This run uses the ASAP7 PDK with modified .lib files. The gates' delay, capacitance and power values were changed, so the results differ from those of the original ASAP7. The other PDK files (.lef, .gds, wire RC) are unchanged.

$ cat config.mk
export PLATFORM = asap7
export DESIGN_NAME = fetch_stage
export DESIGN_NICKNAME = d
export VERILOG_FILES = /design/src/rtl/fetch_pkg.sv /design/src/rtl/fetch_timeout.sv /design/src/rtl/fetch_stage.sv
export SDC_FILE = /design/constraint.sdc
export NUM_CORES = 1
export LEC_CHECK = 0
export BC_NLDM_LIB_FILES = /design/modified/asap7sc7p5t_AO_RVT_FF_nldm_211120.lib /design/modified/asap7sc7p5t_INVBUF_RVT_FF_nldm_220122.lib /design/modified/asap7sc7p5t_OA_RVT_FF_nldm_211120.lib /design/modified/asap7sc7p5t_SIMPLE_RVT_FF_nldm_211120.lib /design/modified/asap7sc7p5t_SEQ_RVT_FF_nldm_220123.lib
export BUFFER_PORTS_ARGS = -buffer_cell BUFx2_ASAP7_75t_R
export CAP_MARGIN = 10
export CORE_MARGIN = 1
export CORE_UTILIZATION = 31
export CORNER = BC
export DETAILED_ROUTE_END_ITERATION = 6
export PLACE_DENSITY = 0.59
export SYNTH_ARGS = -nofsm -noshare
export SYNTH_HDL_FRONTEND = slang
export SYNTH_HIERARCHICAL = 1
export SYNTH_MINIMUM_KEEP_SIZE = 0
export SYNTH_SLANG_ARGS = --single-unit
$ cat constraint.sdc
# times in ps, capacitances in fF
create_clock -name clk -period 370 [get_ports clk]
set_input_delay 18.5 -clock clk [delete_from_list [all_inputs] [get_ports clk]]
set_output_delay 18.5 -clock clk [all_outputs]
set_load 5 [all_outputs]
$ cat src/rtl/fetch_pkg.sv
// fetch_pkg: shared widths, FSM state encoding and NOP word for the fetch stage
package fetch_pkg;
  localparam int PC_W = 12;
  localparam int INST_W = 16;
  typedef logic [1:0] state_t;
  localparam state_t IDLE = 2'd0;
  localparam state_t REQ = 2'd1;
  localparam state_t HOLD = 2'd2;
  localparam logic [INST_W-1:0] NOP_INST = 16'h0000;
endpackage

$ cat src/rtl/fetch_timeout.sv
// fetch_timeout: no-ack cycle counter with sticky error flag once TIMEOUT_CYC is reached
module fetch_timeout #(
  parameter int TIMEOUT_CYC = 15
) (
  input logic clk,
  input logic reset,
  input logic clr,
  input logic inc,
  output logic err
);
  localparam int CW = $clog2(TIMEOUT_CYC + 1);
  logic [CW-1:0] cnt;
  always_ff @(posedge clk) begin
    if (reset) begin
      cnt <= '0;
      err <= 1'b0;
    end else if (clr) begin
      cnt <= '0;
    end else if (inc) begin
      cnt <= (cnt == CW'(TIMEOUT_CYC)) ? cnt : cnt + 1'b1;
      err <= err | (cnt == CW'(TIMEOUT_CYC - 1));
    end
  end
endmodule

$ cat src/rtl/fetch_stage.sv
// fetch_stage: IDLE/REQ/HOLD instruction fetch with one-entry skid and IF/ID register; FETCH_STAGE_TIMEOUT_EN adds the imem timeout flag
module fetch_stage
  import fetch_pkg::*;
#(
  parameter logic [PC_W-1:0] RESET_PC = 12'h000,
  parameter int TIMEOUT_CYC = 15
) (
  input logic clk,
  input logic reset,
  input logic stallD,
  input logic branchD,
  input logic [PC_W-1:0] PC_branch,
  output logic imem_req,
  output logic [PC_W-1:0] imem_addr,
  input logic imem_ack,
  input logic [INST_W-1:0] imem_rdata,
  output logic [INST_W-1:0] instD,
  output logic [PC_W-1:0] pcD,
  output logic validD,
  output logic fetch_err
);
  state_t state;
  logic [PC_W-1:0] pc_f;
  logic [INST_W-1:0] skid;
  always_comb begin
    imem_req = (state == REQ);
    imem_addr = pc_f;
  end
  always_ff @(posedge clk) begin
    if (reset) begin
      state <= IDLE;
      pc_f <= RESET_PC;
      instD <= NOP_INST;
      pcD <= '0;
      validD <= 1'b0;
      skid <= NOP_INST;
    end else if (branchD) begin
      state <= REQ;
      pc_f <= PC_branch;
      validD <= 1'b0;
    end else if (state == IDLE) begin
      state <= REQ;
    end else if (state == REQ) begin
      if (imem_ack && stallD) begin
        skid <= imem_rdata;
        state <= HOLD;
      end else if (imem_ack) begin
        instD <= imem_rdata;
        pcD <= pc_f;
        validD <= 1'b1;
        pc_f <= pc_f + 1'b1;
      end else if (!stallD) begin
        validD <= 1'b0;
      end
    end else if (!stallD) begin
      instD <= skid;
      pcD <= pc_f;
      validD <= 1'b1;
      pc_f <= pc_f + 1'b1;
      state <= REQ;
    end
  end
`ifdef FETCH_STAGE_TIMEOUT_EN
  fetch_timeout #(.TIMEOUT_CYC(TIMEOUT_CYC)) u_timeout (
    .clk(clk),
    .reset(reset),
    .clr(imem_ack | branchD),
    .inc((state == REQ) & ~imem_ack & ~branchD),
    .err(fetch_err)
  );
`else
  logic unused_cfg;
  assign unused_cfg = ^TIMEOUT_CYC;
  assign fetch_err = 1'b0;
`endif
endmodule

$ cat asap7_excerpts/config.mk
# Excerpt of asap7/config.mk
# The design's config.mk overrides what is set with ?=.
export DONT_USE_CELLS          = *x1p*_ASAP7* *xp*_ASAP7*
export DONT_USE_CELLS          += SDF* ICG*
export IO_PLACER_H             ?= M4
export IO_PLACER_V             ?= M5
export MIN_ROUTING_LAYER       ?= M2
export MIN_CLK_ROUTING_LAYER   ?= M4
export MAX_ROUTING_LAYER       ?= M7
$ cat asap7_excerpts/tech.lef
# Excerpt of asap7/lef/asap7_tech_1x_201209.lef
LAYER M1
  TYPE ROUTING ;
  DIRECTION VERTICAL ;
  PITCH 0.036 ;
  WIDTH 0.018 ;
END M1
LAYER M2
  TYPE ROUTING ;
  DIRECTION HORIZONTAL ;
  WIDTH 0.018 ;
  PITCH 0.045 0.036 ;
END M2
LAYER M3
  TYPE ROUTING ;
  DIRECTION VERTICAL ;
  PITCH 0.036 ;
  WIDTH 0.018 ;
END M3
LAYER M4
  TYPE ROUTING ;
  DIRECTION HORIZONTAL ;
  PITCH 0.048 ;
  WIDTH 0.024 ;
END M4
LAYER M5
  TYPE ROUTING ;
  DIRECTION VERTICAL ;
  PITCH 0.048 ;
  WIDTH 0.024 ;
END M5
LAYER M6
  TYPE ROUTING ;
  DIRECTION HORIZONTAL ;
  PITCH 0.064 ;
  WIDTH 0.032 ;
END M6
LAYER M7
  TYPE ROUTING ;
  DIRECTION VERTICAL ;
  PITCH 0.064 ;
  WIDTH 0.032 ;
  TYPE ROUTING ;
  DIRECTION VERTICAL ;
END M7
# Excerpt of asap7/lef/asap7sc7p5t_28_R_1x_220121a.lef
SITE asap7sc7p5t
  CLASS CORE ;
  SIZE 0.054 BY 0.270 ;
END asap7sc7p5t
$ cat asap7_excerpts/setRC.tcl
# Excerpt of asap7/setRC.tcl
# Resistance in kohm and capacitance in fF, per um of wire. Final timing uses extracted values instead.
set_layer_rc -layer M2 -resistance 4.62311E-02 -capacitance 1.84542E-01
set_layer_rc -layer M3 -resistance 3.63251E-02 -capacitance 1.53955E-01
set_layer_rc -layer M4 -resistance 2.03083E-02 -capacitance 1.89434E-01
set_layer_rc -layer M5 -resistance 1.93005E-02 -capacitance 1.71593E-01
set_layer_rc -layer M6 -resistance 1.18619E-02 -capacitance 1.76146E-01
set_layer_rc -layer M7 -resistance 1.25311E-02 -capacitance 1.47030E-01
set_wire_rc -signal -resistance 3.23151E-02 -capacitance 1.73323E-01
set_wire_rc -clock -resistance 5.13971E-02 -capacitance 1.44549E-01
$ cat asap7_excerpts/modified/cells.lib
/* modified .lib: these are not the original PDK's values */
/* Excerpt of the modified library that the flow read. It holds, for a selection of cell families,
   the type with the most total area after synthesis of run 1. Some cells of the worst setup path
   after synthesis of run 1 are included. Delay tables are given for some arcs of that path, cut to
   the rows and columns near its slews and loads. Where several tables fit an arc's edges, the
   slowest sets its delay; tables that set no delay on this path are left out. The other tables are
   samples, cut to their first index points. All files have the units and conditions of the first.
   Everything else is left out. */
/* /design/modified/asap7sc7p5t_AO_RVT_FF_nldm_211120.lib (modified) */
library (asap7sc7p5t_AO_RVT_FF_nldm_211120) {
  delay_model : table_lookup;
  capacitive_load_unit (1,ff);
  leakage_power_unit : "1pW";
  time_unit : "1ps";
  voltage_unit : "1V";
  input_threshold_pct_fall : 50;
  input_threshold_pct_rise : 50;
  nom_voltage : 0.77;
  output_threshold_pct_fall : 50;
  output_threshold_pct_rise : 50;
  slew_lower_threshold_pct_fall : 10;
  slew_lower_threshold_pct_rise : 10;
  slew_upper_threshold_pct_fall : 90;
  slew_upper_threshold_pct_rise : 90;
  lu_table_template (delay_template_7x7_x1) {
    variable_1 : input_net_transition;
    variable_2 : total_output_net_capacitance;
  }
  cell (AO22x2_ASAP7_75t_R) {
    area : 0.1458;
    pin (Y) {
      direction : output;
      function : "(A1 * A2) + (B1 * B2)";
      timing () {
        related_pin : "B2";
        timing_sense : positive_unate;
        timing_type : combinational;
        when : "(!A1 * A2 * B1)";
        cell_fall (delay_template_7x7_x1) {
          index_1 ("10, 20");
          index_2 ("1.44, 2.88");
          values ( \
            "35.0138, 39.191", \
            "40.2155, 44.6497" \
          );
        }
      }
    }
    pin (A1) {
      direction : input;
      capacitance : 0.595612;
    }
    pin (A2) {
      direction : input;
      capacitance : 0.647341;
    }
    pin (B1) {
      direction : input;
      capacitance : 0.633756;
    }
    pin (B2) {
      direction : input;
      capacitance : 0.674717;
    }
  }
  cell (AOI211x1_ASAP7_75t_R) {
    area : 0.17496;
    leakage_power () {
      value : 73.123;
    }
    pin (Y) {
      direction : output;
      function : "(!A1 * !B * !C) + (!A2 * !B * !C)";
    }
    pin (A1) {
      direction : input;
      capacitance : 0.952401;
    }
    pin (A2) {
      direction : input;
      capacitance : 1.03688;
    }
    pin (B) {
      direction : input;
      capacitance : 1.01408;
    }
    pin (C) {
      direction : input;
      capacitance : 1.10207;
    }
  }
}
/* /design/modified/asap7sc7p5t_INVBUF_RVT_FF_nldm_220122.lib (modified) */
library (asap7sc7p5t_INVBUF_RVT_FF_nldm_211120) {
  lu_table_template (delay_template_7x7_x1) {
    variable_1 : input_net_transition;
    variable_2 : total_output_net_capacitance;
  }
  cell (BUFx2_ASAP7_75t_R) {
    area : 0.0729;
    leakage_power () {
      value : 87.8484;
    }
    pin (Y) {
      direction : output;
      function : "A";
      timing () {
        related_pin : "A";
        timing_sense : positive_unate;
        timing_type : combinational;
        cell_rise (delay_template_7x7_x1) {
          index_1 ("5, 10");
          index_2 ("1.44, 2.88");
          values ( \
            "13.603, 16.0545", \
            "15.2375, 17.6828" \
          );
        }
      }
    }
    pin (A) {
      direction : input;
      capacitance : 0.588583;
    }
  }
  cell (INVx1_ASAP7_75t_R) {
    area : 0.04374;
    leakage_power () {
      value : 35.5517;
    }
    pin (Y) {
      direction : output;
      function : "!A";
      timing () {
        related_pin : "A";
        timing_sense : negative_unate;
        timing_type : combinational;
        cell_rise (delay_template_7x7_x1) {
          index_1 ("5, 10, 20");
          index_2 ("0.72, 1.44, 2.88");
          values ( \
            "6.02323, 8.31348, 12.7982", \
            "7.73729, 10.2637, 14.7282", \
            "10.163, 13.5189, 18.8069" \
          );
        }
      }
    }
    pin (A) {
      direction : input;
      capacitance : 0.615344;
    }
  }
}
/* /design/modified/asap7sc7p5t_OA_RVT_FF_nldm_211120.lib (modified) */
library (asap7sc7p5t_OA_RVT_FF_nldm_211120) {
  lu_table_template (delay_template_7x7_x1) {
    variable_1 : input_net_transition;
    variable_2 : total_output_net_capacitance;
  }
  power_lut_template (power_template_7x7_x1) {
    variable_1 : input_transition_time;
    variable_2 : total_output_net_capacitance;
  }
  cell (OA211x2_ASAP7_75t_R) {
    area : 0.11664;
    leakage_power () {
      value : 102.179;
    }
    pin (Y) {
      direction : output;
      function : "(A1 * B * C) + (A2 * B * C)";
      timing () {
        related_pin : "A1";
        timing_sense : positive_unate;
        timing_type : combinational;
        cell_rise (delay_template_7x7_x1) {
          index_1 ("5, 10, 20");
          index_2 ("1.44, 2.88, 5.76");
          values ( \
            "38.3308, 44.0421, 53.475", \
            "41.1418, 46.6636, 56.1419", \
            "46.554, 52.2098, 61.6524" \
          );
        }
      }
      internal_power () {
        related_pin : "C";
        when : "(!A1 * A2 * B)";
        rise_power (power_template_7x7_x1) {
          index_1 ("5, 10, 20");
          index_2 ("1.44, 2.88, 5.76");
          values ( \
            "0.251546, 0.258122, 0.268243", \
            "0.249213, 0.255566, 0.265775", \
            "0.246318, 0.251685, 0.254816" \
          );
        }
      }
    }
    pin (A1) {
      direction : input;
      capacitance : 0.546578;
    }
    pin (A2) {
      direction : input;
      capacitance : 0.576123;
    }
    pin (B) {
      direction : input;
      capacitance : 0.441387;
    }
    pin (C) {
      direction : input;
      capacitance : 0.451734;
    }
  }
}
/* /design/modified/asap7sc7p5t_SIMPLE_RVT_FF_nldm_211120.lib (modified) */
library (asap7sc7p5t_SIMPLE_RVT_FF_nldm_250407) {
  lu_table_template (delay_template_7x7) {
    variable_1 : input_net_transition;
    variable_2 : total_output_net_capacitance;
  }
  power_lut_template (power_template_7x7) {
    variable_1 : input_transition_time;
    variable_2 : total_output_net_capacitance;
  }
  cell (AND2x2_ASAP7_75t_R) {
    area : 0.08748;
    cell_leakage_power : 98.7007;
    leakage_power () {
      value : 98.7007;
    }
    pin (Y) {
      direction : output;
      function : "(A * B)";
      timing () {
        related_pin : "A";
        timing_sense : positive_unate;
        timing_type : combinational;
        cell_rise (delay_template_7x7) {
          index_1 ("5, 10, 20");
          index_2 ("1.44, 2.88, 5.76");
          values ( \
            "23.7489, 27.8154, 34.8302", \
            "25.334, 29.3967, 36.4022", \
            "28.1631, 32.2472, 39.2735" \
          );
        }
      }
    }
    pin (A) {
      direction : input;
      capacitance : 0.605114;
    }
    pin (B) {
      direction : input;
      capacitance : 0.617402;
    }
  }
  cell (NAND2x1_ASAP7_75t_R) {
    area : 0.08748;
    cell_leakage_power : 118.297;
    leakage_power () {
      value : 118.297;
    }
    pin (Y) {
      direction : output;
      function : "(!A) + (!B)";
      timing () {
        related_pin : "A";
        timing_sense : negative_unate;
        timing_type : combinational;
        cell_rise (delay_template_7x7) {
          index_1 ("5, 10");
          index_2 ("0.72, 1.44");
          values ( \
            "8.84063, 11.1232", \
            "10.7091, 13.0053" \
          );
        }
      }
      internal_power () {
        related_pin : "B";
        rise_power (power_template_7x7) {
          index_1 ("5, 10");
          index_2 ("0.72, 1.44");
          values ( \
            "0.396258, 0.433238", \
            "0.36141, 0.393495" \
          );
        }
      }
    }
    pin (A) {
      direction : input;
      capacitance : 1.19767;
    }
    pin (B) {
      direction : input;
      capacitance : 1.19941;
    }
  }
  cell (NOR2x1_ASAP7_75t_R) {
    area : 0.08748;
    cell_leakage_power : 84.4061;
    leakage_power () {
      value : 84.4061;
    }
    pin (Y) {
      direction : output;
      function : "(!A * !B)";
      timing () {
        related_pin : "A";
        timing_sense : negative_unate;
        timing_type : combinational;
        cell_rise (delay_template_7x7) {
          index_1 ("5, 10");
          index_2 ("0.72, 1.44");
          values ( \
            "7.34494, 9.38989", \
            "8.66425, 10.7745" \
          );
        }
      }
    }
    pin (A) {
      direction : input;
      capacitance : 1.28554;
    }
    pin (B) {
      direction : input;
      capacitance : 1.30294;
    }
  }
  cell (OR3x1_ASAP7_75t_R) {
    area : 0.08748;
    cell_leakage_power : 74.9909;
    leakage_power () {
      value : 74.9909;
    }
    pin (Y) {
      direction : output;
      function : "(A) + (B) + (C)";
    }
    pin (A) {
      direction : input;
      capacitance : 0.575252;
    }
    pin (B) {
      direction : input;
      capacitance : 0.539605;
    }
    pin (C) {
      direction : input;
      capacitance : 0.568716;
    }
  }
  cell (OR3x2_ASAP7_75t_R) {
    area : 0.10206;
    pin (Y) {
      direction : output;
      function : "(A) + (B) + (C)";
      timing () {
        related_pin : "B";
        timing_sense : positive_unate;
        timing_type : combinational;
        cell_fall (delay_template_7x7) {
          index_1 ("10, 20, 40, 80");
          index_2 ("2.88, 5.76");
          values ( \
            "40.1547, 46.9541", \
            "43.3758, 50.1791", \
            "49.458, 56.3419", \
            "58.9337, 66.0192" \
          );
        }
      }
    }
    pin (A) {
      direction : input;
      capacitance : 0.576022;
    }
    pin (B) {
      direction : input;
      capacitance : 0.539558;
    }
    pin (C) {
      direction : input;
      capacitance : 0.566199;
    }
  }
  cell (OR4x2_ASAP7_75t_R) {
    area : 0.11664;
    pin (Y) {
      direction : output;
      function : "(A) + (B) + (C) + (D)";
      timing () {
        related_pin : "D";
        timing_sense : positive_unate;
        timing_type : combinational;
        cell_fall (delay_template_7x7) {
          index_1 ("20, 40, 80");
          index_2 ("2.88, 5.76");
          values ( \
            "53.5019, 61.0531", \
            "57.2936, 64.8521", \
            "62.9683, 70.7603" \
          );
        }
      }
    }
    pin (A) {
      direction : input;
      capacitance : 0.578119;
    }
    pin (B) {
      direction : input;
      capacitance : 0.540294;
    }
    pin (C) {
      direction : input;
      capacitance : 0.538281;
    }
    pin (D) {
      direction : input;
      capacitance : 0.554149;
    }
  }
  cell (OR5x1_ASAP7_75t_R) {
    area : 0.11664;
    pin (Y) {
      direction : output;
      function : "(A) + (B) + (C) + (D) + (E)";
      timing () {
        related_pin : "E";
        timing_sense : positive_unate;
        timing_type : combinational;
        cell_fall (delay_template_7x7) {
          index_1 ("10, 20, 40, 80");
          index_2 ("1.44, 2.88, 5.76");
          values ( \
            "51.136, 58.57, 70.8021", \
            "53.2339, 60.6576, 72.8713", \
            "56.6791, 64.1104, 76.3697", \
            "61.1571, 68.8114, 81.2452" \
          );
        }
      }
    }
    pin (A) {
      direction : input;
      capacitance : 0.499259;
    }
    pin (B) {
      direction : input;
      capacitance : 0.459781;
    }
    pin (C) {
      direction : input;
      capacitance : 0.458017;
    }
    pin (D) {
      direction : input;
      capacitance : 0.458374;
    }
    pin (E) {
      direction : input;
      capacitance : 0.494251;
    }
  }
  cell (TIELOx1_ASAP7_75t_R) {
    area : 0.04374;
    cell_leakage_power : 2.26732;
    leakage_power () {
      value : 2.26732;
    }
    pin (L) {
      direction : output;
      function : "0";
    }
  }
  cell (XNOR2x1_ASAP7_75t_R) {
    area : 0.17496;
    pin (Y) {
      direction : output;
      function : "(A * B) + (!A * !B)";
      timing () {
        related_pin : "B";
        timing_sense : positive_unate;
        timing_type : combinational;
        when : "A";
        cell_fall (delay_template_7x7) {
          index_1 ("10, 20, 40, 80");
          index_2 ("0.72, 1.44, 2.88");
          values ( \
            "17.6618, 19.7769, 23.6363", \
            "21.2816, 23.3962, 27.2574", \
            "26.472, 28.6521, 32.5548", \
            "33.6888, 35.9658, 39.9583" \
          );
        }
      }
    }
    pin (A) {
      direction : input;
      capacitance : 1.71484;
    }
    pin (B) {
      direction : input;
      capacitance : 1.73322;
    }
  }
  cell (XNOR2x2_ASAP7_75t_R) {
    area : 0.16038;
    cell_leakage_power : 179.063;
    leakage_power () {
      value : 179.063;
    }
    pin (Y) {
      direction : output;
      function : "(A * B) + (!A * !B)";
    }
    pin (A) {
      direction : input;
      capacitance : 1.10388;
    }
    pin (B) {
      direction : input;
      capacitance : 1.03463;
    }
  }
}
/* /design/modified/asap7sc7p5t_SEQ_RVT_FF_nldm_220123.lib (modified) */
library (asap7sc7p5t_SEQ_RVT_FF_nldm_220123) {
  lu_table_template (delay_template_7x7) {
    variable_1 : input_net_transition;
    variable_2 : total_output_net_capacitance;
  }
  power_lut_template (passive_power_template_7x1) {
    variable_1 : input_transition_time;
  }
  cell (DFFHQNx1_ASAP7_75t_R) {
    area : 0.2916;
    leakage_power () {
      value : 170.289;
    }
    pin (QN) {
      direction : output;
      function : "IQN";
      timing () {
        related_pin : "CLK";
        timing_sense : non_unate;
        timing_type : rising_edge;
        cell_fall (delay_template_7x7) {
          index_1 ("5, 10");
          index_2 ("1.44, 2.88, 5.76, 11.52");
          values ( \
            "51.8941, 60.27, 73.117, 94.5445", \
            "54.1098, 62.4877, 75.3333, 96.7395" \
          );
        }
      }
    }
    pin (CLK) {
      direction : input;
      capacitance : 0.401948;
      internal_power () {
        when : "(!D * !QN)";
        fall_power (passive_power_template_7x1) {
          index_1 ("5, 10, 20");
          values ( \
            "1.03651, 1.02815, 1.0207" \
          );
        }
      }
    }
    pin (D) {
      direction : input;
      capacitance : 0.478439;
    }
    ff (IQN,IQNN) {
      clocked_on : "CLK";
      next_state : "!D";
    }
  }
}
The following results are with the modified .lib, not the original.
Use of the excerpt's cells after synthesis of run 1
Instances and area: DFFHQNx1 (count 59, area 17.204 um2); OA211x2 (count 47, area 5.482 um2); NAND2x1 (count 50, area 4.374 um2); AOI211x1 (count 16, area 2.799 um2); INVx1 (count 48, area 2.100 um2); BUFx2 (count 22, area 1.604 um2); OR3x1 (count 10, area 0.875 um2); NOR2x1 (count 8, area 0.700 um2); AND2x2 (count 6, area 0.525 um2); XNOR2x2 (count 2, area 0.321 um2); OR4x2 (count 2, area 0.233 um2); OR5x1 (count 2, area 0.233 um2); XNOR2x1 (count 1, area 0.175 um2); AO22x2 (count 1, area 0.146 um2); OR3x2 (count 1, area 0.102 um2); TIELOx1 (count 1, area 0.044 um2); types not in the excerpt (17) (count 38, area 4.272 um2); all cells (count 314, area 41.188 um2).

Slew, load and delay along the worst setup path after synthesis of run 1
No wires, ideal clock.

Path kind: reg-to-reg. Launch clock arrival: 0.0 ps.

Arc by arc: DFFHQNx1 (pins CLK -> QN, edge in and out rise -> fall, slew at the input 0.0 ps, load 4.30 fF, cell delay 64.4 ps); OR4x2 (pins D -> Y, edge in and out fall -> fall, slew at the input 45.5 ps, load 4.06 fF, cell delay 61.2 ps); OR3x2 (pins B -> Y, edge in and out fall -> fall, slew at the input 27.8 ps, load 3.93 fF, cell delay 48.2 ps); OR5x1 (pins E -> Y, edge in and out fall -> fall, slew at the input 24.8 ps, load 2.22 fF, cell delay 58.1 ps); XNOR2x1 (pins B -> Y, edge in and out fall -> fall, slew at the input 28.1 ps, load 0.67 fF, cell delay 23.2 ps); AO22x2 (pins B2 -> Y, edge in and out fall -> fall, slew at the input 13.3 ps, load 0.48 fF, cell delay 33.9 ps).

Arrival time: 289.0 ps. Required time: 353.9 ps. Slack: 64.9 ps.

The following results are with the modified .lib, not the original.
==> results of run 1 <==
[metrics by stage]
| step | power [mW] | instances | cell area [µm²] |
|---|---|---|---|
| floorplan | 0.451 | 314 | 41.2 |
| global placement | 0.478 | 455 | 47.8 |
| detailed placement | 0.479 | 455 | 47.8 |
| CTS | 0.689 | 477 | 49.8 |
| global route | 0.702 | 477 | 49.8 |
| finish | 0.685 | 477 | 49.8 |
[cells by family (layout without fill, tap and decap cells)]
family	after synthesis	count (layout)	synth area share, %
simple gates	90	90	19.8
compound gates	88	88	27.5
buf+inv	73	152	9.70
flops	59	59	41.8
xor+xnor	3	3	1.20
other cells	1	1	0.106
[power by group through the flow]
| stage | Clock [mW] | Sequential [mW] | Combinational [mW] |
|---|---|---|---|
| 2_1_floorplan | 0 | 0.381 | 0.0705 |
| 3_3_place_gp | 0 | 0.381 | 0.0976 |
| 3_5_place_dp | 0 | 0.381 | 0.0981 |
| 4_1_cts | 0.219 | 0.370 | 0.100 |
| 5_1_grt | 0.228 | 0.370 | 0.104 |
| 6_report | 0.216 | 0.370 | 0.0995 |
[tightest hold or removal path: cells and delay by family]
kind	cells	cell delay, ps
AO/OA/AOI/OAI	1	23
buffers and inverters	2	24
[layout make-up]
class	instances	share of cell area (%)
sequential	59	34.5
multi-input combinational	181	40.0
clock inverter	1	0.117
timing repair buffer	87	12.9
inverter	49	4.33
tie	1	0.0878
clock buffer	15	3.07
tap	84	4.92
[flip-flops by register name, indices dropped and copies added, names as in the netlist]
| name | cells |
|---|---|
| imem_addr | 12 |
| skid | 16 |
| state | 2 |
| pcD | 12 |
| validD | 1 |
| instD | 16 |
[layout by cell type, fill, tap and decap left out, types with 2 or more instances in the layout]
cell	instances
BUFx2	82
DFFHQNx1	59
NAND2x1	50
INVx1	48
OA211x2	47
AOI211x1	16
OR3x1	10
BUFx4	9
NOR2x1	8
OA21x2	7
BUFx3	7
AND2x2	6
OR4x1	5
AO221x1	4
BUFx5	4
AO32x1	3
AO22x1	3
AND3x1	3
INVx2	2
OR4x2	2
OR5x1	2
OAI21x1	2
XNOR2x2	2
AO21x1	2
[layer usage]
| metal | vias to the layer above | wire [µm] | share of wire, % | track usage (%) |
|---|---|---|---|---|
| M7 | - | 0 | 0 | 0 |
| M6 | 0 | 0 | 0 | 0 |
| M5 | 0 | 34 | 3.8 | 1.82 |
| M4 | 38 | 102 | 11 | 3.93 |
| M3 | 174 | 379 | 43 | 10.7 |
| M2 | 1617 | 373 | 42 | 13.7 |
| M1 | 1222 | - | - | - |
[path summary, 6_finish.rpt]
check	start	to	slack (ps)	cells past startpoint
setup / recovery	state[1]	imem_addr[6]	53	6
hold / removal	PC_branch[10]	imem_addr[10]	2	3
setup reg to reg	state[1]	imem_addr[6]	53	6
hold reg to reg	instD[12]	instD[12]	65	1
==> metrics.cfg, run 1 <==
[detailed_routing]
wl_um=890
drc=0
dr.pass1.iters=3
drtIter0Drc=80
viasPerCell=6.40
vias=3051
ant_nets=0
wl_per_cell_um=1.87

[cts]
cts.clk_slew.worst_paths_ps=14
clockBufferDepth=2
cts_root_buf=BUFx4
post-cts-setup-buffer-count=0
holdBufCountCts=6
cts_resized=0
clk_latency_ps=48
htreeDepth=3
cts_tree=done
numCtsBuffers=9
clkSinkCount=59

[placed_design]
routabilityCongestion=0.538
hpwl_um=621
pre_cts_ws_ps=51.3
port_buffers=74

[finish]
nFillCells=658
syn2layout_area_growth_pct=21.0
post-route-util_pct=38.4
seq_area_um2=17.2
multiInputGateArea_um2=19.9
layout.nets=421
antenna_cells=0
drive_gt1_share_pct=44.5

[timing]
hold_violations=0
worst_pin_slew_ps=102
slew-limit-headroom_pct=68.0
grt_setup_unrepaired=false
finClkSkew_ps=2.60
holdWs_ps=1.60
max_freq_mhz=3150
tns_ps=0
worst_slack_ps=52.9
final.period_utilization_pct=85.7
setup_viol=0
fin_crit_ps=317
drv_slew=0

[worst_setup_path]
start_kind=register
arrival_ps=352
crit_slowest_cell=DFFHQNx1
crit_fanout=20
required_ps=405
worst_setup_path_end_kind=register
critPathKind=register to register
crit_path_max_incr_delay_ps=68
crit_chain=INVx1 > AO21x2 > AND3x2 > BUFx3 > AND3x1 > AO21x1
worst-path-buf-inv=2
crit_family=simple AND/OR/NAND/NOR gates

[pwr]
intPower_uw=553
p_sw_share_pct=19.3
leakagePower_nw=33.9
pwr-share-clk_pct=31.5
power.share.sequential_pct=54.0
power_density_nw_per_um2=13800
pwr-share-comb_pct=14.5
power_switching_uw=132
ir_drop_mv=2.58

[global_route]
grt_pass1_wl_um=1400
grt_overflow=0
grt_pass1_vias=2846
grt_max_degree=34
grt_usage_pct=6.10

[run]
maxCapViolations=0

[floorplanning]
ioPinCount=76
die_area_um2=183
die_x_um=13.5
row_count=42
initial_core_util_pct=31.7
die_h_um=13.5
core_um2=130

[yosys]
yosysMostFrequentCell=DFFHQNx1
ys_top_cells_by_count=DFFHQNx1, NAND2x1, INVx1
seq_area_frac_synth_pct=41.8
yosysTopAreaCell=DFFHQNx1
syn_area_um2=41.2
synthTopCellsByArea=DFFHQNx1, OA211x2, NAND2x1
netlist_instances=314
ys_ff_latch=59
synth.avg_cell_area_um2=0.131
synth_nets=347
synthFlopType=DFFHQNx1
synthArstFlopShare_pct=0
ys_types=33
synth_top_area_share_pct=41.8
ys.warnings.count=32

[worst_hold_path]
hp-class=input port to register

[outcome]
outcome=completed

Note: power is estimated with default switching activity, not from simulation.
==> run 2: changes to the inputs <==
HOLD_SLACK_MARGIN = 3.0   (was not set)
SYNTH_HIERARCHICAL = not set   (was 1)
SYNTH_MINIMUM_KEEP_SIZE = not set   (was 0)
The following results are with the modified .lib, not the original.
==> run 2 against run 1 <==
Compared with the run above:
- first-iteration DRC count fell by 26%
- largest cell class unchanged
- worst setup slack got worse by 0.28 ps
- non-clock buffer count rose by 3
- critical path type unchanged
- register-to-register slack barely moved
- largest power group unchanged
==> metrics.cfg, run 2 <==
[cts]
cts_root_buf=BUFx4
cts_resized=0
post-cts-setup-buffer-count=0
clk_latency_ps=48
holdBufCountCts=7
htreeDepth=3
numCtsBuffers=9
clkSinkCount=59
clockBufferDepth=2
cts_tree=done
cts.clk_slew.worst_paths_ps=14

[worst_setup_path]
worst_setup_path_end_kind=register
crit_fanout=17
r2r_slack_ps=53
start_kind=register
critPathKind=register to register
required_ps=398
arrival_ps=345
ff2ff_path_depth=5
r2r_start=state[1]
r2r-end=instD[15]

[yosys]
synthFlopType=DFFHQNx1
ys_top_cells_by_count=DFFHQNx1, NAND2x1, INVx1
synth.avg_cell_area_um2=0.131
yosysMostFrequentCell=DFFHQNx1
synth_nets=347
ys_ff_latch=59
synthArstFlopShare_pct=0
synthTopCellsByArea=DFFHQNx1, OA211x2, NAND2x1
syn_area_um2=41.2
ys_types=33
seq_area_frac_synth_pct=41.8
ys.warnings.count=1
yosysTopAreaCell=DFFHQNx1
synth_top_area_share_pct=41.8
netlist_instances=314

[finish]
syn2layout_area_growth_pct=21.5
layout_common_cells=BUFx2, DFFHQNx1, NAND2x1
drive_gt1_share_pct=44.9
layout.nets=424
final_common_cell=BUFx2
nFillCells=657
instances_no_fill=480
reg_top3=instD: 16 flops, skid: 16 flops
antenna_cells=0
seq_area_um2=17.2
multiInputGateArea_um2=19.9

[worst_hold_path]
hp-class=input port to register
min_to=imem_addr[4]
worstHoldStart=PC_branch[4]
hold_depth=2

[timing]
finClkSkew_ps=2.54
grt_setup_unrepaired=false
worst_pin_slew_ps=103
slew-limit-headroom_pct=67.7
max_freq_mhz=3150
tns_ps=0
setup_viol=0
final.period_utilization_pct=85.8
hold_violations=0
drv_slew=0
fin_crit_ps=317

[global_route]
grt_pass1_wl_um=1400
grt_usage_pct=6.10
grt_max_degree=34
grt_overflow=0
grt_pass1_vias=2850

[outcome]
outcome=completed

[detailed_routing]
drtIter0Drc=59
dr.pass1.iters=4
drc=0
wl_per_cell_um=1.86
vias=3074
ant_nets=0
wl_um=893
viasPerCell=6.40

[floorplanning]
core_um2=130
die_area_um2=183
row_count=42
die_x_um=13.5
initial_core_util_pct=31.7
die_h_um=13.5
ioPinCount=76

[run]
maxCapViolations=0

[pwr]
ir_drop_mv=2.58
power_density_nw_per_um2=13700
leakagePower_nw=34.0

[placed_design]
dp.cells=455
hpwl_um=621
routabilityCongestion=0.538
port_buffers=74

-- run 2: changes by cell type in the layout (fill, tap and decap cells not counted) --
cell,change
BUFx2,+3
-- run 2: kinds of logic (layout without fill, tap and decap cells) --
family / after synthesis / count (layout) / synth area share [%]
and+or+nand+nor: 90 / 90 / 19.8
AOI/OAI and AO/OA: 88 / 88 / 27.5
DFF: 59 / 59 / 41.8
xor gates and xnor gates: 3 / 3 / 1.20
other: 1 / 1 / 0.106
buffers and inverters: 73 / 155 / 9.70
-- run 2: through the flow --
step	power, mW	worst slack, ps	cell area [µm²]	utilization [%]	hold slack, ps
CTS	0.690	54.3	49.9	38.4	3.11
detailed placement	0.479	51.3	47.8	36.8	39.9
floorplan	0.451	64.9	41.2	-	24.4
global route	0.703	40.9	50.1	38.6	4.83
finish	0.686	52.6	50.1	38.6	8.06
global placement	0.478	54.7	47.8	36.8	38.9
-- run 2: worst max-delay path by stage --
stage,start,to,slack [ps]
after floorplan,imem_addr[3],imem_addr[11],65
after global placement,imem_addr[3],imem_addr[11],55
after detailed placement,imem_addr[3],imem_addr[11],51
after CTS,state[1],instD[15],54
after global routing,state[1],instD[15],41
final,state[1],instD[15],53
-- run 2: worst max-delay path, cell delays in order (launching register included) --
cell	delay, ps
DFFHQNx1	69
INVx1	25
AO21x2	48
AND3x2	50
OA211x2	81
AOI211x1	21
-- run 2: final cells by class --
cell class	count	area share [%]
Multi-Input combinational cell	181	39.8
Inverter	49	4.31
Clock buffer	15	3.06
Timing Repair Buffer	90	13.3
Tap cell	84	4.89
Clock inverter	1	0.117
Sequential cell	59	34.4
Tie cell	1	0.0874
-- run 2: metal layers --
metal	wire, µm	track usage, %
M4	98	3.93
M6	0	0
M2	377	13.7
M3	382	10.7
M7	0	0
M5	34	1.82
-- run 2: power breakdown --
| group | internal [mW] | switching [mW] |
|---|---|---|
| Sequential | 0.362 | 0.00834 |
| Clock | 0.143 | 0.0732 |
| Combinational | 0.0498 | 0.0508 |
| Total | 0.554 | 0.132 |
==> run 3: changes to the inputs <==
CORE_MARGIN = 1.2   (was 1)
The following results are with the modified .lib, not the original.
==> run 3 against run 2 <==
Compared with the run above:
- sequential share of layout area is 0.17 points higher
- flip-flop and latch count stayed put
- sequential power hardly changed
- clock power is 7% lower
- worst setup slack worse by 11 ps
- fmax is 3.3% lower
- non-clock buffer count is 2 lower
- die area is 6.0% higher
- first-iteration DRC count is 61% higher
- via count is 1.1% lower
- cell area is 0.50% lower
- utilization is 0.19 points lower
- largest power group unchanged
==> metrics.cfg, run 3 (synthesis gave the netlist of run 2 again) <==
[outcome]
outcome=completed

[finish]
final_common_cell=BUFx2
antenna_cells=0
reg_top3=instD: 16 flops, skid: 16 flops
finish.instance_area_um2=49.8
drive_gt1_share_pct=44.5
post-route-util_pct=38.4
syn2layout_area_growth_pct=20.9
nFillCells=678
instances_no_fill=477
layout_common_cells=BUFx2, DFFHQNx1, NAND2x1
layout.nets=422

[timing]
slew-limit-headroom_pct=58.6
hold_violations=0
drv_slew=0
final.period_utilization_pct=88.8
setup_viol=0
holdWs_ps=7.69
grt_setup_unrepaired=false
max_freq_mhz=3050
finClkSkew_ps=2.12
fin_crit_ps=328
worst_pin_slew_ps=132
tns_ps=0

[pwr]
power_density_nw_per_um2=13500
pwr-share-comb_pct=14.8
leakagePower_nw=33.8
ir_drop_mv=2.92
pwr-share-clk_pct=29.9
intPower_uw=538
power.share.sequential_pct=55.3
p_sw_share_pct=19.8
power_switching_uw=133

[floorplanning]
die_x_um=13.9
initial_core_util_pct=31.7
die_h_um=13.9
die_area_um2=194
ioPinCount=76
row_count=42
core_um2=130

[global_route]
grt_pass1_wl_um=1450
grt_pass1_vias=2899
grt_usage_pct=5.93
grt_overflow=0
grt_max_degree=40

[cts]
cts_tree=done
clockBufferDepth=2
cts_root_buf=BUFx4
clk_latency_ps=47
cts.clk_slew.worst_paths_ps=14
cts_resized=0
numCtsBuffers=9
post-cts-setup-buffer-count=0
htreeDepth=3
clkSinkCount=59

[worst_hold_path]
worstHoldStart=PC_branch[4]
hp-class=input port to register
hold_depth=2

[placed_design]
hpwl_um=623
dp.cells=453
routabilityCongestion=0.511
placed_cell_area_um2=47.7
port_buffers=74

[detailed_routing]
ant_nets=0
drtIter0Drc=95
drc=0
dr.pass1.iters=3
viasPerCell=6.37
vias=3039
wl_um=911
wl_per_cell_um=1.91

[worst_setup_path]
required_ps=398
critPathKind=register to register
start_kind=register
arrival_ps=356
crit_fanout=21
worst_setup_path_end_kind=register
crit_start=state[1]
ff2ff_path_depth=6
r2r_start=state[1]

[run]
maxCapViolations=0

-- run 3: cell count changes in the layout (fill, tap and decap cells not counted) --
| cell | delta |
|---|---|
| BUFx5 | -1 |
| BUFx6f | +1 |
| BUFx3 | -3 |
| INVx2 | +1 |
| BUFx2 | -1 |
-- run 3: final timing paths --
| check | end | slack [ps] |
|---|---|---|
| setup / recovery | instD[11] | 42 |
| hold reg to reg | instD[10] | 65 |
| setup reg to reg | instD[11] | 42 |
| hold / removal | imem_addr[4] | 8 |
-- run 3: per-layer routing --
metal	vias up	global-route usage (%)	wire length, µm
M3	150	10.5	408
M2	1630	14.0	400
M1	1224	-	-
M6	0	0	0
M7	-	0	0
M4	35	2.96	74
M5	0	1.67	27
-- run 3: layout make-up --
type	instances	area (µm²)	area share [%]
clock buffers	13	1.34	2.69
clock inverters	2	0.117	0.234
inverters	49	2.16	4.33
multi-input cells	181	19.9	40.0
flip-flops and latches	59	17.2	34.5
well taps	84	2.45	4.92
tie cells	1	0.0437	0.0878
repair buffers	88	6.55	13.1
-- run 3: timing repair --
item	in CTS	in global routing
hold endpoints to repair	5	2
setup endpoints to repair	0	0
hold buffers	7	2
-- run 3: critical path: stages, from the launching register on --
cell and delay (ps):
DFFHQNx1 68, INVx1 25, AO21x2 48, AND3x2 51, BUFx6f 31, OA211x2 63
AOI211x1 21
-- run 3: power groups by stage --
stage,clock network [mW],logic [mW],registers [mW]
2_1_floorplan,0,0.0705,0.381
3_5_place_dp,0,0.0969,0.382
5_1_grt,0.211,0.104,0.371
3_3_place_gp,0,0.0965,0.381
4_1_cts,0.204,0.0994,0.371
6_report,0.201,0.0992,0.371
-- run 3: stage by stage --
step,setup slack (ps),total power [mW]
6_report,41.6,0.670
5_1_grt,32.1,0.686
4_1_cts,40.1,0.674
3_5_place_dp,49.0,0.478
3_3_place_gp,55.9,0.478
2_1_floorplan,64.9,0.451
